<file path="config.mk">
export PLATFORM = ihp-sg13g2
export DESIGN_NAME = mem_access_unit_flat
export DESIGN_NICKNAME = d
export VERILOG_FILES = /design/src/rtl/mem_access_pkg.sv /design/src/rtl/mem_access_unit_if.sv /design/src/rtl/mem_access_unit_load_formatter.sv /design/src/rtl/mem_access_unit.sv /design/src/flat_wrapper.sv
export SDC_FILE = /design/constraint.sdc
export NUM_CORES = 1
export LEC_CHECK = 0
export ABC_AREA = 1
export BUFFER_PORTS_ARGS = -buffer_cell sg13g2_buf_2
export CAP_MARGIN = 20
export CORE_ASPECT_RATIO = 1.5
export CORE_MARGIN = 20
export CORE_UTILIZATION = 54
export CTS_CLUSTER_DIAMETER = 30
export CTS_CLUSTER_SIZE = 6
export DETAILED_ROUTE_END_ITERATION = 8
export HOLD_SLACK_MARGIN = 0.06
export PLACE_DENSITY = 0.87
export SYNTH_ARGS = -nofsm -noshare
export SYNTH_HDL_FRONTEND = slang
export SYNTH_SLANG_ARGS = --single-unit
export TNS_END_PERCENT = 10
</file>
<file path="constraint.sdc">
create_clock -name clk -period 2.3 [get_ports clk]
set_clock_uncertainty 0.1 [all_clocks]
set_input_delay 0.23 -clock clk [delete_from_list [all_inputs] [get_ports clk]]
set_output_delay 0.23 -clock clk [all_outputs]
set_load 0.005 [all_outputs]
</file>
<file path="src/rtl/mem_access_pkg.sv">
// Shared definitions for the load/store initiator: FSM encoding and bus widths.
// Latency: n/a (types and constants only).
// Backpressure: n/a.
package mem_access_pkg;

  localparam int AW = 16;  // byte address width
  localparam int DW = 16;  // data width

  typedef enum logic [1:0] {
    IDLE  = 2'd0,
    ISSUE = 2'd1,
    WAIT  = 2'd2,
    RESP  = 2'd3
  } state_t;

endpackage

</file>
<file path="src/rtl/mem_access_unit_if.sv">
// Bundle between the MEM stage, the load/store unit and dataMemory.
// Latency: n/a (wires only).
// Backpressure: req_valid/req_ready on the request side, resp_valid/resp_ready on the response side.
// Ports: req_* request, resp_* response, memRead/memWrite/sByte/addr/wrData/dataOut memory side.
interface mem_access_unit_if #(
  parameter int AW = mem_access_pkg::AW,
  parameter int DW = mem_access_pkg::DW
);
  logic          req_valid;
  logic          req_ready;
  logic          req_we;
  logic          req_byte;
  logic          req_signed;
  logic [AW-1:0] req_addr;
  logic [DW-1:0] req_wdata;
  logic          resp_valid;
  logic          resp_ready;
  logic [DW-1:0] resp_data;
  logic          misalign_err;
  logic          memRead;
  logic          memWrite;
  logic          sByte;
  logic [AW-1:0] addr;
  logic [DW-1:0] wrData;
  logic [DW-1:0] dataOut;

  // The unit itself.
  modport slave (
    input  req_valid, req_we, req_byte, req_signed, req_addr, req_wdata,
    input  resp_ready, dataOut,
    output req_ready, resp_valid, resp_data, misalign_err,
    output memRead, memWrite, sByte, addr, wrData
  );

  // Pipeline plus memory, seen from the outside of the unit.
  modport master (
    output req_valid, req_we, req_byte, req_signed, req_addr, req_wdata,
    output resp_ready, dataOut,
    input  req_ready, resp_valid, resp_data, misalign_err,
    input  memRead, memWrite, sByte, addr, wrData
  );
endinterface

</file>
<file path="src/rtl/mem_access_unit_load_formatter.sv">
// Formats raw memory read data into a load result (byte select + sign/zero extension).
// Latency: combinational.
// Backpressure: none.
// Ports: dataOut raw halfword, addrLsb byte lane, isByte/isSigned access type, result formatted data.
module load_formatter
  import mem_access_pkg::*;
(
  input  logic [DW-1:0] dataOut,
  input  logic          addrLsb,
  input  logic          isByte,
  input  logic          isSigned,
  output logic [DW-1:0] result
);

  logic [7:0] selByte;

  always_comb begin
    // Little-endian: the odd byte sits in the upper lane of the aligned halfword.
    selByte = addrLsb ? dataOut[15:8] : dataOut[7:0];
    if (!isByte) begin
      result = dataOut;
    end else if (isSigned) begin
      result = {{(DW-8){selByte[7]}}, selByte};
    end else begin
      result = {{(DW-8){1'b0}}, selByte};
    end
  end

endmodule

</file>
<file path="src/rtl/mem_access_unit.sv">
// Single-outstanding load/store initiator between the MEM stage and dataMemory; traps misaligned halfwords.
// Latency: accept->resp_valid is 1 cycle (misaligned), 2 (store), 3 (load); all memory-side outputs registered.
// Backpressure: req_ready only in IDLE; response held in RESP until resp_ready, nothing queued.
// Ports: clk, rst (sync, active-low), bus (slave modport of mem_access_unit_if).
module mem_access_unit #(
  parameter int AW = mem_access_pkg::AW,
  parameter int DW = mem_access_pkg::DW
) (
  input  logic             clk,
  input  logic             rst,
  mem_access_unit_if.slave bus
);
  import mem_access_pkg::*;

  state_t state, nextState;

  // Request fields still needed after the accept edge. Address and store
  // data are captured directly into addrQ/wrDataQ, which already hold them
  // for the ISSUE cycle.
  logic capWe, capByte, capSigned, capLsb;

  logic          memReadQ, memWriteQ, sByteQ;
  logic [AW-1:0] addrQ;
  logic [DW-1:0] wrDataQ;
  logic          respValidQ, misalignQ;
  logic [DW-1:0] respDataQ;

  logic          memReadNxt, memWriteNxt, sByteNxt;
  logic [AW-1:0] addrNxt;
  logic [DW-1:0] wrDataNxt;
  logic          respValidNxt, misalignNxt;
  logic [DW-1:0] respDataNxt;

  logic          accept;
  logic          misaligned;
  logic [DW-1:0] fmtResult;

  assign accept     = (state == IDLE) && bus.req_valid;
  assign misaligned = !bus.req_byte && bus.req_addr[0];

  load_formatter u_fmt (
    .dataOut  (bus.dataOut),
    .addrLsb  (capLsb),
    .isByte   (capByte),
    .isSigned (capSigned),
    .result   (fmtResult)
  );

  // State register.
  always_ff @(posedge clk) begin
    if (!rst) begin
      state <= IDLE;
    end else begin
      state <= nextState;
    end
  end

  // Next-state logic.
  always_comb begin
    nextState = state;
    case (state)
      IDLE:    if (bus.req_valid) nextState = misaligned ? RESP : ISSUE;
      ISSUE:   nextState = capWe ? RESP : WAIT;
      WAIT:    nextState = RESP;
      RESP:    if (bus.resp_ready) nextState = IDLE;
      default: nextState = IDLE;
    endcase
  end

  // Output logic: next values of the registered outputs. Strobes are set on
  // the accept edge so they are high exactly during ISSUE.
  always_comb begin
    memReadNxt   = 1'b0;
    memWriteNxt  = 1'b0;
    sByteNxt     = 1'b0;
    addrNxt      = addrQ;
    wrDataNxt    = wrDataQ;
    respValidNxt = (nextState == RESP);
    respDataNxt  = respDataQ;
    misalignNxt  = misalignQ;
    case (state)
      IDLE: begin
        if (accept) begin
          if (misaligned) begin
            respDataNxt = '0;
            misalignNxt = 1'b1;
          end else if (bus.req_we) begin
            memWriteNxt = 1'b1;
            sByteNxt    = bus.req_byte;
            addrNxt     = bus.req_addr;
            wrDataNxt   = bus.req_wdata;
          end else begin
            memReadNxt = 1'b1;
            // Loads always fetch the aligned halfword; the formatter picks the lane.
            addrNxt    = {bus.req_addr[AW-1:1], 1'b0};
          end
        end
      end
      ISSUE: begin
        if (capWe) begin
          respDataNxt = '0;
          misalignNxt = 1'b0;
        end
      end
      WAIT: begin
        respDataNxt = fmtResult;
        misalignNxt = 1'b0;
      end
      RESP: begin
        // resp_data stays put after the handshake; the error flag is cleared
        // so it never lingers into the next request.
        if (bus.resp_ready) misalignNxt = 1'b0;
      end
      default: ;
    endcase
  end

  always_ff @(posedge clk) begin
    if (!rst) begin
      capWe      <= 1'b0;
      capByte    <= 1'b0;
      capSigned  <= 1'b0;
      capLsb     <= 1'b0;
      memReadQ   <= 1'b0;
      memWriteQ  <= 1'b0;
      sByteQ     <= 1'b0;
      addrQ      <= '0;
      wrDataQ    <= '0;
      respValidQ <= 1'b0;
      respDataQ  <= '0;
      misalignQ  <= 1'b0;
    end else begin
      if (accept) begin
        capWe     <= bus.req_we;
        capByte   <= bus.req_byte;
        capSigned <= bus.req_signed;
        capLsb    <= bus.req_addr[0];
      end
      memReadQ   <= memReadNxt;
      memWriteQ  <= memWriteNxt;
      sByteQ     <= sByteNxt;
      addrQ      <= addrNxt;
      wrDataQ    <= wrDataNxt;
      respValidQ <= respValidNxt;
      respDataQ  <= respDataNxt;
      misalignQ  <= misalignNxt;
    end
  end

  assign bus.req_ready    = (state == IDLE);
  assign bus.memRead      = memReadQ;
  assign bus.memWrite     = memWriteQ;
  assign bus.sByte        = sByteQ;
  assign bus.addr         = addrQ;
  assign bus.wrData       = wrDataQ;
  assign bus.resp_valid   = respValidQ;
  assign bus.resp_data    = respDataQ;
  assign bus.misalign_err = misalignQ;

endmodule
</file>
<file path="src/flat_wrapper.sv">
// flat-port wrapper written by rule: the top's interface ports become plain ports
module mem_access_unit_flat import mem_access_pkg::*;
#(
  parameter int AW = mem_access_pkg::AW,
  parameter int DW = mem_access_pkg::DW
)
  (clk, rst, bus_req_valid, bus_req_we, bus_req_byte, bus_req_signed, bus_req_addr, bus_req_wdata, bus_resp_ready, bus_dataOut, bus_req_ready, bus_resp_valid, bus_resp_data, bus_misalign_err, bus_memRead, bus_memWrite, bus_sByte, bus_addr, bus_wrData);
  mem_access_unit_if #(.AW(AW), .DW(DW)) bus_i ();
  input  logic clk;
  input  logic rst;
  input wire logic [$bits(bus_i.req_valid)-1:0] bus_req_valid;
  input wire logic [$bits(bus_i.req_we)-1:0] bus_req_we;
  input wire logic [$bits(bus_i.req_byte)-1:0] bus_req_byte;
  input wire logic [$bits(bus_i.req_signed)-1:0] bus_req_signed;
  input wire logic [$bits(bus_i.req_addr)-1:0] bus_req_addr;
  input wire logic [$bits(bus_i.req_wdata)-1:0] bus_req_wdata;
  input wire logic [$bits(bus_i.resp_ready)-1:0] bus_resp_ready;
  input wire logic [$bits(bus_i.dataOut)-1:0] bus_dataOut;
  output wire logic [$bits(bus_i.req_ready)-1:0] bus_req_ready;
  output wire logic [$bits(bus_i.resp_valid)-1:0] bus_resp_valid;
  output wire logic [$bits(bus_i.resp_data)-1:0] bus_resp_data;
  output wire logic [$bits(bus_i.misalign_err)-1:0] bus_misalign_err;
  output wire logic [$bits(bus_i.memRead)-1:0] bus_memRead;
  output wire logic [$bits(bus_i.memWrite)-1:0] bus_memWrite;
  output wire logic [$bits(bus_i.sByte)-1:0] bus_sByte;
  output wire logic [$bits(bus_i.addr)-1:0] bus_addr;
  output wire logic [$bits(bus_i.wrData)-1:0] bus_wrData;
  assign bus_i.req_valid = bus_req_valid;
  assign bus_i.req_we = bus_req_we;
  assign bus_i.req_byte = bus_req_byte;
  assign bus_i.req_signed = bus_req_signed;
  assign bus_i.req_addr = bus_req_addr;
  assign bus_i.req_wdata = bus_req_wdata;
  assign bus_i.resp_ready = bus_resp_ready;
  assign bus_i.dataOut = bus_dataOut;
  assign bus_req_ready = bus_i.req_ready;
  assign bus_resp_valid = bus_i.resp_valid;
  assign bus_resp_data = bus_i.resp_data;
  assign bus_misalign_err = bus_i.misalign_err;
  assign bus_memRead = bus_i.memRead;
  assign bus_memWrite = bus_i.memWrite;
  assign bus_sByte = bus_i.sByte;
  assign bus_addr = bus_i.addr;
  assign bus_wrData = bus_i.wrData;
  mem_access_unit #(.AW(AW), .DW(DW)) u_core (.clk(clk), .rst(rst), .bus(bus_i));
endmodule
</file>
# Word-level counts from Yosys, hierarchy flattened
# Index checks and enable logic that the tools add are counted.
# W data, S select, Z words.
dict set report totals {
  in_bits 55
  ff_bits 59
}
dict set report op_classes {
  reduce_logical 11
  bitwise 5
  n_eq_ne 8
  n_mux 20
}
# operator count
set ops {}
lappend ops {{$mux W16} 5}
lappend ops {{$pmux W16 S3} 1}
lappend ops {{$reduce_and A4 Y1} 3}
lappend ops {{$mux W1} 8}
lappend ops {{$mux W8} 1}
lappend ops {{$pmux W2 S4} 1}
lappend ops {{$eq A2 B2 Y1 const B} 3}
lappend ops {{$mux W2} 3}
lappend ops {{$ne A2 B1 Y1 const B} 3}
lappend ops {{$not A1 Y1} 5}
lappend ops {{$reduce_or A5 Y1} 1}
lappend ops {{$pmux W1 S4} 1}
lappend ops {{$reduce_or A4 Y1} 1}
lappend ops {{$reduce_and A3 Y1} 1}
lappend ops {{$reduce_bool A3 Y1} 1}
lappend ops {{$eq A2 B1 Y1 const B} 1}
lappend ops {{$logic_and A1 B1 Y1} 2}
lappend ops {{$logic_not A2 Y1} 1}
lappend ops {{$ne A2 B2 Y1 const B} 1}
lappend ops {{$logic_not A1 Y1} 1}

# Depth between registers and ports, before layout
# Gate-level depths: netlist of the first run.
dict set report depth {
  word_depth 6
  mapped_depth 8
  mapped_depth_nobuf 7
}

# By module
# From an unflattened synthesis of the first run, not the netlist that was laid out.
dict set report unflattened {
  hier_cells 338
  area_unflattened_um2 5142.0
}
# module area_per_inst_um2 instances seq_area_each_um2 cells_per_inst
set by_module_without_submodules {}
lappend by_module_without_submodules {mem_access_unit 4808.2 1 2890.3 305}
lappend by_module_without_submodules {load_formatter 333.8 1 0.0 33}

# Worst setup path after synthesis of the first run
# OpenSTA, ideal clock, no wires.
dict set report synth_timing {
  path_kind {input-to-reg}
  start {input bus_req_addr[0]}
  end {register u_core.respDataQ[10], in the netlist u_core.bus.resp_data[10]}
  stages 8
  t_arrival_ns 0.880
  n_path_buf 1
  setup_time_ns 0.126
  slack_ns 1.194
  path_cell_list {inv_1 nor2_1 nand3_1 nand2_1 nand2_1 buf_2 nand2_1 a21oi_1}
}
dict set report synth_via {
  elab_chain_cells 3
}
# item line
set synth_lines {}
lappend synth_lines {{start, declared} flat_wrapper.sv:15} ;# input wire logic [$bits(bus_i.req_addr)-1:0] bus_req_addr;
lappend synth_lines {{$logic_and A1 B1 Y1} mem_access_unit.sv:39} ;# assign misaligned = !bus.req_byte && bus.req_addr[0];
lappend synth_lines {{$ne A2 B1 Y1 (no source line)} n/a}
lappend synth_lines {{$reduce_and A4 Y1 (no source line)} n/a}
lappend synth_lines {{end signal, assigned} mem_access_unit.sv:145} ;# respDataQ <= respDataNxt;
lappend synth_lines {{end, declared} mem_access_unit.sv:26} ;# logic [DW-1:0] respDataQ;
# No other way between the ends.
# A chain may end at the register's enable or synchronous reset.

# Worst setup path in the final report of the first run
dict set report layout_timing {
  start {register u_core.state[1]}
  end {register u_core.respDataQ[0], in the netlist u_core.bus.resp_data[0]}
}
dict set report layout_via {
  elab_chain_cells 4
}
# item line
set layout_lines {}
lappend layout_lines {{start, declared} mem_access_unit.sv:15} ;# state_t state, nextState;
lappend layout_lines {{start signal, assigned} mem_access_unit.sv:54} ;# state <= nextState;
lappend layout_lines {{$logic_not A2 Y1} {mem_access_unit.sv:38, mem_access_unit.sv:81}}
lappend layout_lines {{$logic_and A1 B1 Y1} mem_access_unit.sv:38} ;# assign accept = (state == IDLE) && bus.req_valid;
lappend layout_lines {{$ne A2 B1 Y1 (no source line)} n/a}
lappend layout_lines {{$reduce_and A4 Y1 (no source line)} n/a}
# Several ways; a longest one is shown, not always the timed one.

==> metrics.json, run 1 <==
{
  "floorplanning": {
    "tapCellCount": 0,
    "width_of_the_die_um": 117.2,
    "die_area_sq_um": 18270,
    "effective_utilization_at_floorplan_pct": 57.37,
    "core_region_area_sq_um": 8419,
    "num_rows": 29,
    "io_pins": 109,
    "die_h_um": 155.8
  },
  "yosys": {
    "synth_area_sq_um": 4830,
    "synth_area_leader_cell": "dfrbpq_1",
    "synth_cells": 304,
    "ys_top_cells_by_count": "dfrbpq_1 (59), a21oi_1 (54), nand2_1 (50), inv_1 (44), o21ai_1 (37)",
    "synth_cell_type_count": 16,
    "yosysMostFrequentCell": "dfrbpq_1",
    "synth.top_cell.area_share_pct": 59.84,
    "average_cell_area_after_synthesis_sq_um": 15.89,
    "most_used_dff_post_synth": "dfrbpq_1",
    "dominant_cells_by_area_after_synthesis": "dfrbpq_1 (60%), a21oi_1 (10%), nand2_1 (7.5%), o21ai_1 (6.9%), inv_1 (5.0%)",
    "synth_sequential_area_ratio_pct": 59.84,
    "synth.yosys.warnings": 1,
    "synth_seq_cells": 59
  },
  "detailed_routing": {
    "drt_first_pass_iters": 4,
    "route.detailed.vias_per_inst": 5.297,
    "totalWireLength_um": 13000,
    "drc": 0,
    "antenna_left": 0,
    "routed-via-count": 2876,
    "drt_iter0_drc": 217,
    "wl_per_cell_um": 23.94
  },
  "timing": {
    "grt_setup_unrepaired": "no",
    "totalNegativeSetupSlack_ns": 0,
    "slew_violations": 0,
    "finalSetupViolCount": 0,
    "drv_fanout": 1,
    "final_min_period_over_clock_period_pct": 70.69,
    "final.setup.worst_slack_ns": 0.6741,
    "worst-slew-pin-transition_ns": 0.2890,
    "rel_slew_slack_pct": 88.47,
    "maxClockFrequency_mhz": 615.1,
    "period_needed_ns": 1.626,
    "timing_hold_violations_final": 0
  },
  "power_and_ir_drop": {
    "max-vdd-ir-drop_mv": 3.654,
    "clock_power_share_pct": 30.4,
    "power_per_cell_area_nw_per_um2": 366.2,
    "p_sw_share_pct": 18.81,
    "power.share.combinational_pct": 12.6,
    "total_leakage_power_nw": 133.3,
    "internal-power_w": 0.002202,
    "net-switching-power_w": 0.0005103,
    "share_seq_of_total_power_pct": 57.0
  },
  "worst_setup_path": {
    "critical_path.top_delay_family": "buffers and inverters",
    "cp.arrival_ns": 1.73,
    "critPathLaunchType": "flip-flop",
    "path_cells": "inv_1 -> nor2_1 -> buf_1 -> buf_1 -> nand3_1 -> dlygate4sd3_1 -> a21oi_1",
    "path_class": "flip-flop to flip-flop",
    "timing.critical_path.to_type": "flip-flop",
    "critical_path.max_fanout": 8,
    "worst-endpoint-required_ns": 2.41,
    "critPathMaxStageDelay_ns": 0.41,
    "worst_path_max_delay_cell": "dlygate4sd3_1",
    "path_buf_inv": 4,
    "crit_top_cell": "buf_1"
  },
  "placement": {
    "area_post_placement_sq_um": 6287,
    "dp.final_hpwl_um": 8739,
    "port_buffers": 108,
    "placedCellCount": 478,
    "gp_congestion": 0.5732,
    "post-place-ws_ns": 0.8060
  },
  "outcome": {
    "violations": "fanout limit",
    "outcome": "finished with violations"
  },
  "grt": {
    "antenna_found_initial": 0,
    "gr-usage-all-layers_pct": 9.718,
    "globalRouteOverflowTotal": 0,
    "grt_pass1_vias": 2732,
    "grt_max_degree": 17,
    "wire_length_of_the_first_global_routing_pass_um": 18830
  },
  "finish": {
    "antenna_cells_inserted": 0,
    "fin_area_sq_um": 7408,
    "finalNonFillerCells": 543,
    "areaGrowthSynthToFinish_pct": 53.38,
    "final_layout_size_suffix_gt1_share_pct": 23.76,
    "layout.filler_cells": 259,
    "num-nets-final": 595
  },
  "worst_hold_path": {
    "hold_class": "primary input to flip-flop"
  },
  "flow_run": {
    "max_cap_violations": 0
  },
  "clocking": {
    "post_cts.resized_instances": 0,
    "clock_transition_at_the_registers_of_the_reported_paths_ns": 0.03,
    "clock_path_buffers": 2,
    "latest_clock_arrival_within_the_worst_skew_pair_ns": 0.33,
    "clock-root-buffer": "buf_4",
    "tritoncts": "built",
    "numClockSinks": 59,
    "h-tree-depth": 4,
    "num_cts_buffers": 17
  }
}
[cells by family after synthesis]
kind of cell / share of synthesized area (%)
AO/OA/AOI/OAI: 17.09
buffers and inverters: 7.250
AND/OR/NAND/NOR: 15.66
flip-flops: 59.84
other: 0.1503
[area by class of cell]
| class | count | area (sq um) | area share (%) |
|---|---|---|---|
| clock inverters | 5 | 27.22 | 0.3674 |
| flip-flops and latches | 59 | 2890 | 39.02 |
| tie cells | 59 | 428.2 | 5.780 |
| multi-input cells | 185 | 1582 | 21.36 |
| clock buffers | 17 | 391.9 | 5.290 |
| inverters | 44 | 239.5 | 3.233 |
| repair buffers | 174 | 1849 | 24.96 |
[placed cells by master (no fill, tap or decap), types with 6 or more instances in the layout]
cell and n:
a21oi_1 54, buf_1 23, buf_2 108, buf_8 16, dfrbpq_1 59, dlygate4sd3_1 43
inv_1 49, nand2_1 50, nand2b_1 15, nand3_1 10, nor2_1 7, nor3_1 6
o21ai_1 37, tiehi 59
[flip-flops by register name (all words and copies together) (netlist names)]
name	cells
u_core.bus.addr	16
u_core.bus.resp_data	16
u_core.bus.wrData	16
u_core.state	2
u_core.bus.memRead	1
u_core.bus.memWrite	1
u_core.bus.misalign_err	1
u_core.bus.resp_valid	1
u_core.bus.sByte	1
u_core.capByte	1
u_core.capLsb	1
u_core.capSigned	1
u_core.capWe	1
[per-stage QoR]
stage               util [%]  hold slack, ns  total power [W]
floorplan                  -          0.1662         0.001694
global placement       74.68          0.1745         0.001827
detailed placement     74.68          0.1778         0.001839
CTS                    87.03         0.06011         0.002698
global route           88.00         0.06061         0.002807
finish                 88.00         0.07346         0.002713
[path summary, 6_finish.rpt]
check,from,endpoint,slack (ns),depth (start not counted)
setup reg to reg,u_core.state[1],u_core.bus.resp_data[0],0.67,7
hold / removal,bus_dataOut[15],u_core.bus.resp_data[15],0.07,5
setup / recovery,u_core.state[1],u_core.bus.resp_data[0],0.67,7
hold reg to reg,u_core.bus.wrData[14],u_core.bus.wrData[14],0.19,2
[tightest hold or removal path: cells and delay by family]
family                 cells  cell delay (ns)
buffers and inverters      1             0.06
AOI/OAI and AO/OA          1             0.05
and+or+nand+nor            3             0.12
[layer usage]
metal | routed length, um | vias up | GRT usage, %
Metal1 | - | 1449 | -
Metal2 | 7500 | 1316 | 27.43
Metal3 | 4861 | 111 | 12.81
Metal4 | 640 | 0 | 0.7612
Metal5 | 0 | - | 0
[power groups by stage]
stage               Clock (W)  Combinational, W  Sequential, W
floorplan                   0          0.000142        0.00155
global placement            0          0.000274        0.00155
detailed placement          0          0.000283        0.00156
CTS                  0.000830          0.000324        0.00154
global route         0.000879          0.000376        0.00155
finish               0.000824          0.000342        0.00155
[repair_timing]
action,4_1_cts,5_1_grt
setup buffers,0,0
endpoints found under the hold margin,40,4
hold buffers,38,5
No activity file was read; power rests on OpenSTA's default activity.
==> run 2, diff against run 1 <==
--- a/config.mk
+++ b/config.mk
@@ -10,12 +10,12 @@
 export CAP_MARGIN = 20
 export CORE_ASPECT_RATIO = 1.5
 export CORE_MARGIN = 20
-export CORE_UTILIZATION = 54
+export CORE_UTILIZATION = 45
 export CTS_CLUSTER_DIAMETER = 30
 export CTS_CLUSTER_SIZE = 6
 export DETAILED_ROUTE_END_ITERATION = 8
 export HOLD_SLACK_MARGIN = 0.06
-export PLACE_DENSITY = 0.87
+export PLACE_DENSITY = 0.77
 export SYNTH_ARGS = -nofsm -noshare
 export SYNTH_HDL_FRONTEND = slang
 export SYNTH_SLANG_ARGS = --single-unit
==> constraint.sdc (replaced) <==
create_clock -name clk -period 1.35 [get_ports clk]
set_clock_uncertainty 0.1 [all_clocks]
set_input_delay 0.135 -clock clk [delete_from_list [all_inputs] [get_ports clk]]
set_output_delay 0.135 -clock clk [all_outputs]
set_load 0.005 [all_outputs]
==> run 2 against run 1 <==
  * The run still ends with fanout limit unresolved
  * Critical path depth shrank 1
  * Global-route usage shrank 0.85 points
  * Via count shrank 2.6%
  * Total power grew 71%
  * Setup slack lost 0.60 ns
  * Maximum frequency grew 27%
  * Routed wire length grew 0.85%
  * Hold slack gained 0.11 ns
  * Register-to-register slack lost 0.60 ns
  * Critical path type unchanged
  * Critical endpoint is now u_core.capSigned
  * Largest power group unchanged
==> metrics.json, run 2 (synthesis results as in run 1) <==
{
  "placement": {
    "gp_congestion": {"value": 0.5896, "change": "+2.9%"},
    "port_buffers": {"value": 108, "change": "unchanged"},
    "dp.final_hpwl": {"value": 9025, "unit": "um", "change": "+3.3%"}
  },
  "grt": {
    "grt.busiest_layer": "Metal2",
    "wire_length_of_the_first_global_routing_pass": {"value": 20270, "unit": "um", "change": "+7.6%"},
    "grt_pass1_vias": {"value": 2949, "change": "+7.9%"},
    "grt.metal2_usage": {"value": 24.47, "unit": "%", "change": "-3.0 points"},
    "gr-usage-all-layers": {"value": 8.873, "unit": "%", "change": "-0.85 points"},
    "use_metal3": {"value": 11.79, "unit": "%", "change": "-1.0 points"},
    "grt_use_metal4": {"value": 0.9113, "unit": "%", "change": "+0.15 points"},
    "antenna_found_initial": {"value": 0, "change": "unchanged"},
    "grt_max_degree": {"value": 17, "change": "unchanged"},
    "globalRouteOverflowTotal": {"value": 0, "change": "unchanged"}
  },
  "timing": {
    "rel_slew_slack": {"value": 87.96, "unit": "%", "change": "-0.51 points"},
    "drv_fanout": {"value": 1, "change": "unchanged"},
    "maxClockFrequency": {"value": 781.7, "unit": "MHz", "change": "+27%"},
    "totalNegativeSetupSlack": {"value": 0, "unit": "ns", "change": "unchanged"},
    "period_needed": {"value": 1.279, "unit": "ns", "change": "-0.3466 ns"},
    "slew_violations": {"value": 0, "change": "unchanged"},
    "grt_setup_unrepaired": "no",
    "timing_hold_violations_final": {"value": 0, "change": "unchanged"},
    "fin_worst_hold_slack": {"value": 0.1865, "unit": "ns", "change": "+0.1130 ns"},
    "finalSetupViolCount": {"value": 0, "change": "unchanged"},
    "worst-slew-pin-transition": {"value": 0.3019, "unit": "ns", "change": "+0.01287 ns"},
    "final_min_period_over_clock_period": {"value": 94.76, "unit": "%", "change": "+24 points"}
  },
  "outcome": {
    "violations": "fanout limit",
    "outcome": "finished with violations"
  },
  "worst_setup_path": {
    "path_class": "flip-flop to flip-flop",
    "critical_path.top_delay_family": "buffers and inverters",
    "path_buf_inv": {"value": 2, "change": "-2"},
    "worst-endpoint-required": {"value": 1.46, "unit": "ns", "change": "-0.95 ns"},
    "path_cells": "nor2_2 -> nand2_2 -> buf_1 -> o21ai_1 -> dlygate4sd3_1 -> a21oi_1",
    "worst_path_max_delay_cell": "dlygate4sd3_1",
    "timing.critical_path.to_type": "flip-flop",
    "timing.reg2reg.setup_slack": {"value": 0.07, "unit": "ns", "change": "-0.60 ns"},
    "cp.arrival": {"value": 1.39, "unit": "ns", "change": "-0.34 ns"},
    "critPathLaunchType": "flip-flop",
    "critPathMaxStageDelay": {"value": 0.39, "unit": "ns", "change": "-0.02 ns"},
    "critical_path.max_fanout": {"value": 7, "change": "-1"}
  },
  "power_and_ir_drop": {
    "max-vdd-ir-drop": {"value": 5.897, "unit": "mV", "change": "+61%"},
    "total_leakage_power": {"value": 217.3, "unit": "nW", "change": "+63%"},
    "power_per_cell_area": {"value": 604.0, "unit": "nW/um^2", "change": "+65%"}
  },
  "finish": {
    "final_layout_size_suffix_gt1_share": {"value": 24.06, "unit": "%", "change": "+0.31 points"},
    "areaGrowthSynthToFinish_pct": 59.05,
    "layout.filler_cells": {"value": 438, "change": "+69%"},
    "layout_common_cells": "buf_2 (113), dfrbpq_1 (59), tiehi (59)",
    "area_occupied_by_multi_input_gates": {"value": 1589, "unit": "sq um", "change": "+0.46%"},
    "num-nets-final": {"value": 613, "change": "+3.0%"},
    "seq_area": {"value": 2890, "unit": "sq um", "change": "unchanged"},
    "final_util": {"value": 75.61, "unit": "%", "change": "-12 points"},
    "mostFrequentLayoutCell": "buf_2",
    "antenna_cells_inserted": {"value": 0, "change": "unchanged"}
  },
  "clocking": {
    "numClockSinks": {"value": 59, "change": "unchanged"},
    "clock_transition_at_the_registers_of_the_reported_paths": {"value": 0.03, "unit": "ns", "change": "about the same"},
    "clock-root-buffer": "buf_4",
    "clock_path_buffers": {"value": 2, "change": "unchanged"},
    "h-tree-depth": {"value": 4, "change": "unchanged"},
    "tritoncts": "built",
    "num_cts_buffers": {"value": 17, "change": "unchanged"},
    "latest_clock_arrival_within_the_worst_skew_pair": {"value": 0.33, "unit": "ns", "change": "about the same"},
    "number_of_setup_buffers_added_after_cts": {"value": 0, "change": "unchanged"}
  },
  "floorplanning": {
    "effective_utilization_at_floorplan": {"value": 47.54, "unit": "%", "change": "-9.8 points"},
    "io_pins": {"value": 109, "change": "unchanged"},
    "core_region_area": {"value": 10160, "unit": "sq um", "change": "+21%"},
    "width_of_the_die": {"value": 124.6, "unit": "um", "change": "+6.3%"},
    "die_h": {"value": 166.9, "unit": "um", "change": "+7.1%"},
    "die_area": {"value": 20790, "unit": "sq um", "change": "+14%"},
    "num_rows": {"value": 32, "change": "+10%"},
    "tapCellCount": {"value": 0, "change": "unchanged"}
  },
  "detailed_routing": {
    "routed-via-count": {"value": 2802, "change": "-2.6%"},
    "totalWireLength": {"value": 13110, "unit": "um", "change": "+0.85%"},
    "wl_per_cell": {"value": 23.37, "unit": "um", "change": "-2.4%"},
    "drt_iter0_drc": {"value": 124, "change": "-43%"},
    "drt_first_pass_iters": {"value": 4, "change": "unchanged"},
    "antenna_left": {"value": 0, "change": "unchanged"},
    "route.detailed.vias_per_inst": {"value": 4.995, "change": "-5.7%"},
    "drc": {"value": 0, "change": "unchanged"}
  },
  "flow_run": {
    "max_cap_violations": {"value": 0, "change": "unchanged"}
  },
  "worst_hold_path": {
    "hold_class": "flip-flop to flip-flop"
  }
}
-- run 2: cell count changes in the layout (fill, tap and decap cells not counted), sizes merged --
cell and delta:
buf +4, dlygate4sd3 +14
-- run 2: layer usage --
metal	up-vias	share of wire, %	wire (um)
Metal1	1480	-	-
Metal2	1239	58	7542
Metal3	83	38	4956
Metal4	0	4.7	613
Metal5	-	0	0
-- run 2: final cells by class --
class | instances | area share (%)
sequential | 59 | 37.62
timing repair buffer | 192 | 27.54
multi-input combinational | 185 | 20.69
tie | 59 | 5.574
clock buffer | 17 | 5.102
inverter | 44 | 3.118
clock inverter | 5 | 0.3543
-- run 2: final timing paths --
kind                               from                    end  depth (start not counted)
setup / recovery        u_core.state[0]       u_core.capSigned                          6
hold / removal    u_core.bus.wrData[12]  u_core.bus.wrData[12]                          2
setup reg to reg        u_core.state[0]       u_core.capSigned                          6
hold reg to reg   u_core.bus.wrData[12]  u_core.bus.wrData[12]                          2
-- run 2: timing repair --
item / CTS / global route
hold buffers: 57 / 0
resized for setup: 0 / 5
endpoints found under the setup margin: 0 / 4
hold endpoints to repair: 59 / 0
-- run 2: power breakdown --
part	internal (W)	total, W	switching (W)
clock network	0.000901	0.00139	0.000490
logic	0.000309	0.000616	0.000307
registers	0.00257	0.00263	0.0000616
-- run 2: through the flow --
| step | worst slack (ns) | std cells | area [sq um] | power, W |
|---|---|---|---|---|
| global route | 0.003158 | 561 | 7682 | 0.004818 |
| CTS | 0.03213 | 561 | 7668 | 0.004655 |
| detailed placement | 0.1319 | 482 | 6318 | 0.003143 |
| finish | 0.07075 | 561 | 7682 | 0.004640 |
| floorplan | 0.2546 | 362 | 5251 | 0.002885 |
| global placement | 0.1914 | 482 | 6318 | 0.003125 |
-- run 2: tightest hold or removal path, cell delays in order (launching register included) --
cell and delay [ns]:
dfrbpq_1 0.17, inv_1 0.03, a21oi_1 0.05
==> run 3, diff against run 2 <==
--- a/config.mk
+++ b/config.mk
@@ -8,14 +8,16 @@
 export ABC_AREA = 1
 export BUFFER_PORTS_ARGS = -buffer_cell sg13g2_buf_2
 export CAP_MARGIN = 20
+export CELL_PAD_IN_SITES_DETAIL_PLACEMENT = 1
+export CELL_PAD_IN_SITES_GLOBAL_PLACEMENT = 2
 export CORE_ASPECT_RATIO = 1.5
 export CORE_MARGIN = 20
-export CORE_UTILIZATION = 45
+export CORE_UTILIZATION = 28
 export CTS_CLUSTER_DIAMETER = 30
 export CTS_CLUSTER_SIZE = 6
 export DETAILED_ROUTE_END_ITERATION = 8
 export HOLD_SLACK_MARGIN = 0.06
-export PLACE_DENSITY = 0.77
+export PLACE_DENSITY_LB_ADDON = 0.1
 export SYNTH_ARGS = -nofsm -noshare
 export SYNTH_HDL_FRONTEND = slang
 export SYNTH_SLANG_ARGS = --single-unit
==> run 3 against run 2 <==
  * Critical endpoint is now u_core.bus.wrData[5]
  * Clock power rose by 76%
  * The flow still finishes with violations (fanout limit)
  * Global-route usage shrank 2.7 points
  * Die area grew 42%
  * Count of clock-buffer cells in the layout stayed put
  * Critical path type is now primary input to flip-flop
  * Routed wire length fell by 1.3%
  * Total power is 23% higher
  * Core utilization shrank 27 points
  * Non-clock buffer count increased by 11
  * Sequential share of layout area shrank 1.9 points
==> metrics.json, run 3 (synthesis results as in run 1) <==
{
  "outcome": {
    "outcome": "finished with violations",
    "violations": "fanout limit"
  },
  "finish": {
    "final_layout_size_suffix_gt1_share": {"value": 23.60, "unit": "%", "change": "-0.46 points"},
    "mostFrequentLayoutCell": "buf_2",
    "final_util": {"value": 48.80, "unit": "%", "change": "-27 points"},
    "num-nets-final": {"value": 624, "change": "+1.8%"},
    "layout_common_cells": "buf_2 (114), dfrbpq_1 (59), tiehi (59)",
    "layout.filler_cells": {"value": 1165, "change": "+170%"},
    "areaGrowthSynthToFinish_pct": 67.62,
    "antenna_cells_inserted": {"value": 0, "change": "unchanged"}
  },
  "power_and_ir_drop": {
    "total_leakage_power": {"value": 540.3, "unit": "nW", "change": "+150%"},
    "power_per_cell_area": {"value": 703.4, "unit": "nW/um^2", "change": "+16%"},
    "max-vdd-ir-drop": {"value": 4.821, "unit": "mV", "change": "-18%"}
  },
  "grt": {
    "gr-usage-all-layers": {"value": 6.204, "unit": "%", "change": "-2.7 points"},
    "grt_pass1_vias": {"value": 2997, "change": "+1.6%"},
    "wire_length_of_the_first_global_routing_pass": {"value": 19560, "unit": "um", "change": "-3.5%"},
    "grt_max_degree": {"value": 17, "change": "unchanged"},
    "globalRouteOverflowTotal": {"value": 0, "change": "unchanged"},
    "antenna_found_initial": {"value": 0, "change": "unchanged"}
  },
  "worst_setup_path": {
    "timing.critical_path.to_type": "flip-flop",
    "worst_path_max_delay_cell": "dlygate4sd3_1",
    "timing.reg2reg.setup_slack": {"value": 0.15, "unit": "ns", "change": "+0.08 ns"},
    "r2r-end": "u_core.bus.wrData[5]",
    "critical_path.top_delay_family": "buffers and inverters",
    "critical_path_cell_count": {"value": 9, "change": "+3"},
    "path_buf_inv": {"value": 5, "change": "+3"},
    "critPathLaunchType": "primary input",
    "worst-endpoint-required": {"value": 1.41, "unit": "ns", "change": "-0.05 ns"},
    "path_class": "primary input to flip-flop",
    "path_cells": "dlygate4sd3_1 -> buf_2 -> inv_1 -> nor2_1 -> nor2_2 -> nand2_2 -> buf_1 -> buf_1 -> a21oi_1",
    "cp.arrival": {"value": 1.32, "unit": "ns", "change": "-0.07 ns"},
    "worstReg2RegStart": "u_core.state[0]",
    "critPathMaxStageDelay": {"value": 0.36, "unit": "ns", "change": "-0.03 ns"},
    "crit_top_cell": "buf_1",
    "critical_path.max_fanout": {"value": 8, "change": "+1"},
    "timing.reg2reg.worst_path_depth": {"value": 7, "change": "+1"}
  },
  "placement": {
    "post-place-ws": {"value": 0.1064, "unit": "ns", "change": "-0.02552 ns"},
    "port_buffers": {"value": 108, "change": "unchanged"},
    "dp.final_hpwl": {"value": 10310, "unit": "um", "change": "+14%"},
    "gp_congestion": {"value": 0.5571, "change": "-5.5%"}
  },
  "detailed_routing": {
    "route.detailed.vias_per_inst": {"value": 4.666, "change": "-6.6%"},
    "wl_per_cell": {"value": 22.62, "unit": "um", "change": "-3.2%"},
    "metal2_length": {"value": 7710, "unit": "um", "change": "+2.2%"},
    "routed.top_layer": "Metal4",
    "drt_iter0_drc": {"value": 74, "change": "-40%"},
    "totalWireLength": {"value": 12940, "unit": "um", "change": "-1.3%"},
    "routed-wl-metal3": {"value": 5167, "unit": "um", "change": "+4.3%"},
    "drc": {"value": 0, "change": "unchanged"},
    "detailroute.wirelength.metal4": {"value": 60, "unit": "um", "change": "-90%"},
    "antenna_left": {"value": 0, "change": "unchanged"},
    "routed-via-count": {"value": 2669, "change": "-4.7%"},
    "drt_first_pass_iters": {"value": 4, "change": "unchanged"}
  },
  "timing": {
    "fin_worst_hold_slack": {"value": 0.1837, "unit": "ns", "change": "-0.002768 ns"},
    "finalSetupViolCount": {"value": 0, "change": "unchanged"},
    "rel_slew_slack": {"value": 88.30, "unit": "%", "change": "+0.34 points"},
    "drv_fanout": {"value": 1, "change": "unchanged"},
    "timing_hold_violations_final": {"value": 0, "change": "unchanged"},
    "final_min_period_over_clock_period": {"value": 93.33, "unit": "%", "change": "-1.4 points"},
    "period_needed": {"value": 1.260, "unit": "ns", "change": "-0.01935 ns"},
    "final.setup.worst_slack": {"value": 0.09009, "unit": "ns", "change": "+0.01935 ns"},
    "slew_violations": {"value": 0, "change": "unchanged"},
    "maxClockFrequency": {"value": 793.7, "unit": "MHz", "change": "+1.5%"},
    "worst-slew-pin-transition": {"value": 0.2933, "unit": "ns", "change": "-0.008531 ns"}
  },
  "flow_run": {
    "max_cap_violations": {"value": 0, "change": "unchanged"}
  },
  "worst_hold_path": {
    "hold_path_end": "u_core.bus.wrData[15]",
    "holdCritStartpoint": "u_core.bus.wrData[15]",
    "hold_class": "flip-flop to flip-flop",
    "hold-path-cell-count": {"value": 2, "change": "unchanged"}
  },
  "clocking": {
    "num_cts_buffers": {"value": 17, "change": "unchanged"},
    "tritoncts": "built",
    "clock-root-buffer": "buf_8",
    "clock_transition_at_the_registers_of_the_reported_paths": {"value": 0.03, "unit": "ns", "change": "about the same"},
    "clock_path_buffers": {"value": 2, "change": "unchanged"},
    "latest_clock_arrival_within_the_worst_skew_pair": {"value": 0.29, "unit": "ns", "change": "-0.04 ns"},
    "h-tree-depth": {"value": 4, "change": "unchanged"},
    "numClockSinks": {"value": 59, "change": "unchanged"}
  },
  "floorplanning": {
    "die_h": {"value": 200.9, "unit": "um", "change": "+20%"},
    "effective_utilization_at_floorplan": {"value": 29.12, "unit": "%", "change": "-18 points"},
    "io_pins": {"value": 109, "change": "unchanged"},
    "width_of_the_die": {"value": 147.2, "unit": "um", "change": "+18%"},
    "die_area": {"value": 29570, "unit": "sq um", "change": "+42%"},
    "tapCellCount": {"value": 0, "change": "unchanged"},
    "num_rows": {"value": 41, "change": "+28%"},
    "core_region_area": {"value": 16590, "unit": "sq um", "change": "+63%"}
  }
}
-- run 3: changes by cell type in the layout (fill, tap and decap cells not counted), sizes merged --
cell	delta
buf	+13
dlygate4sd3	-2
-- run 3: what timing repair did --
action	4_1_cts	5_1_grt
hold endpoints to repair	56	0
endpoints found under the setup margin	0	13
hold buffers	55	0
setup buffers	0	2
gates resized for setup	0	2
-- run 3: metal layers --
layer | vias up | track usage [%]
Metal5 | - | 0
Metal4 | 0 | 0
Metal3 | 10 | 8.701
Metal2 | 1157 | 17.23
Metal1 | 1502 | -
-- run 3: cell type report --
cell class              instances  area [sq um]  area share (%)
clock buffers                  17         749.3           9.256
clock inverters                 5         27.22          0.3362
inverters                      44         239.5           2.958
multi-input cells             185          1582           19.54
flip-flops and latches         59          2890           35.70
tie cells                      59         428.2           5.289
repair buffers                203          2179           26.92
-- run 3: worst max-delay path by stage --
stage,startpoint,endpoint
after detailed placement,bus_req_addr[0],u_core.bus.resp_data[4]
after global routing,bus_req_addr[0],u_core.bus.resp_data[13]
final,bus_req_addr[0],u_core.bus.wrData[5]
after CTS,bus_req_addr[0],u_core.bus.resp_data[13]
after global placement,bus_req_addr[0],u_core.bus.resp_data[3]
after floorplan,u_core.state[0],u_core.bus.wrData[1]
-- run 3: through the flow --
stage | instances | setup TNS, ns | power, W | area [sq um]
2_1_floorplan | 362 | 0 | 0.002885 | 5251
3_3_place_gp | 493 | 0 | 0.003170 | 6403
3_5_place_dp | 493 | 0 | 0.003179 | 6403
4_1_cts | 570 | 0 | 0.005752 | 8078
5_1_grt | 572 | -0.00003830 | 0.005911 | 8096
6_report | 572 | 0 | 0.005695 | 8096
-- run 3: power by group --
part | internal [W] | switching (W) | total [W]
sequential | 0.00257 | 0.0000518 | 0.00263
combinational | 0.000315 | 0.000307 | 0.000623
clock | 0.00178 | 0.000665 | 0.00245
total | 0.00467 | 0.00102 | 0.00569
-- run 3: tightest hold or removal path, stage by stage, from the launching register on --
cell and delay [ns]:
dfrbpq_1 0.17, inv_1 0.03, a21oi_1 0.05
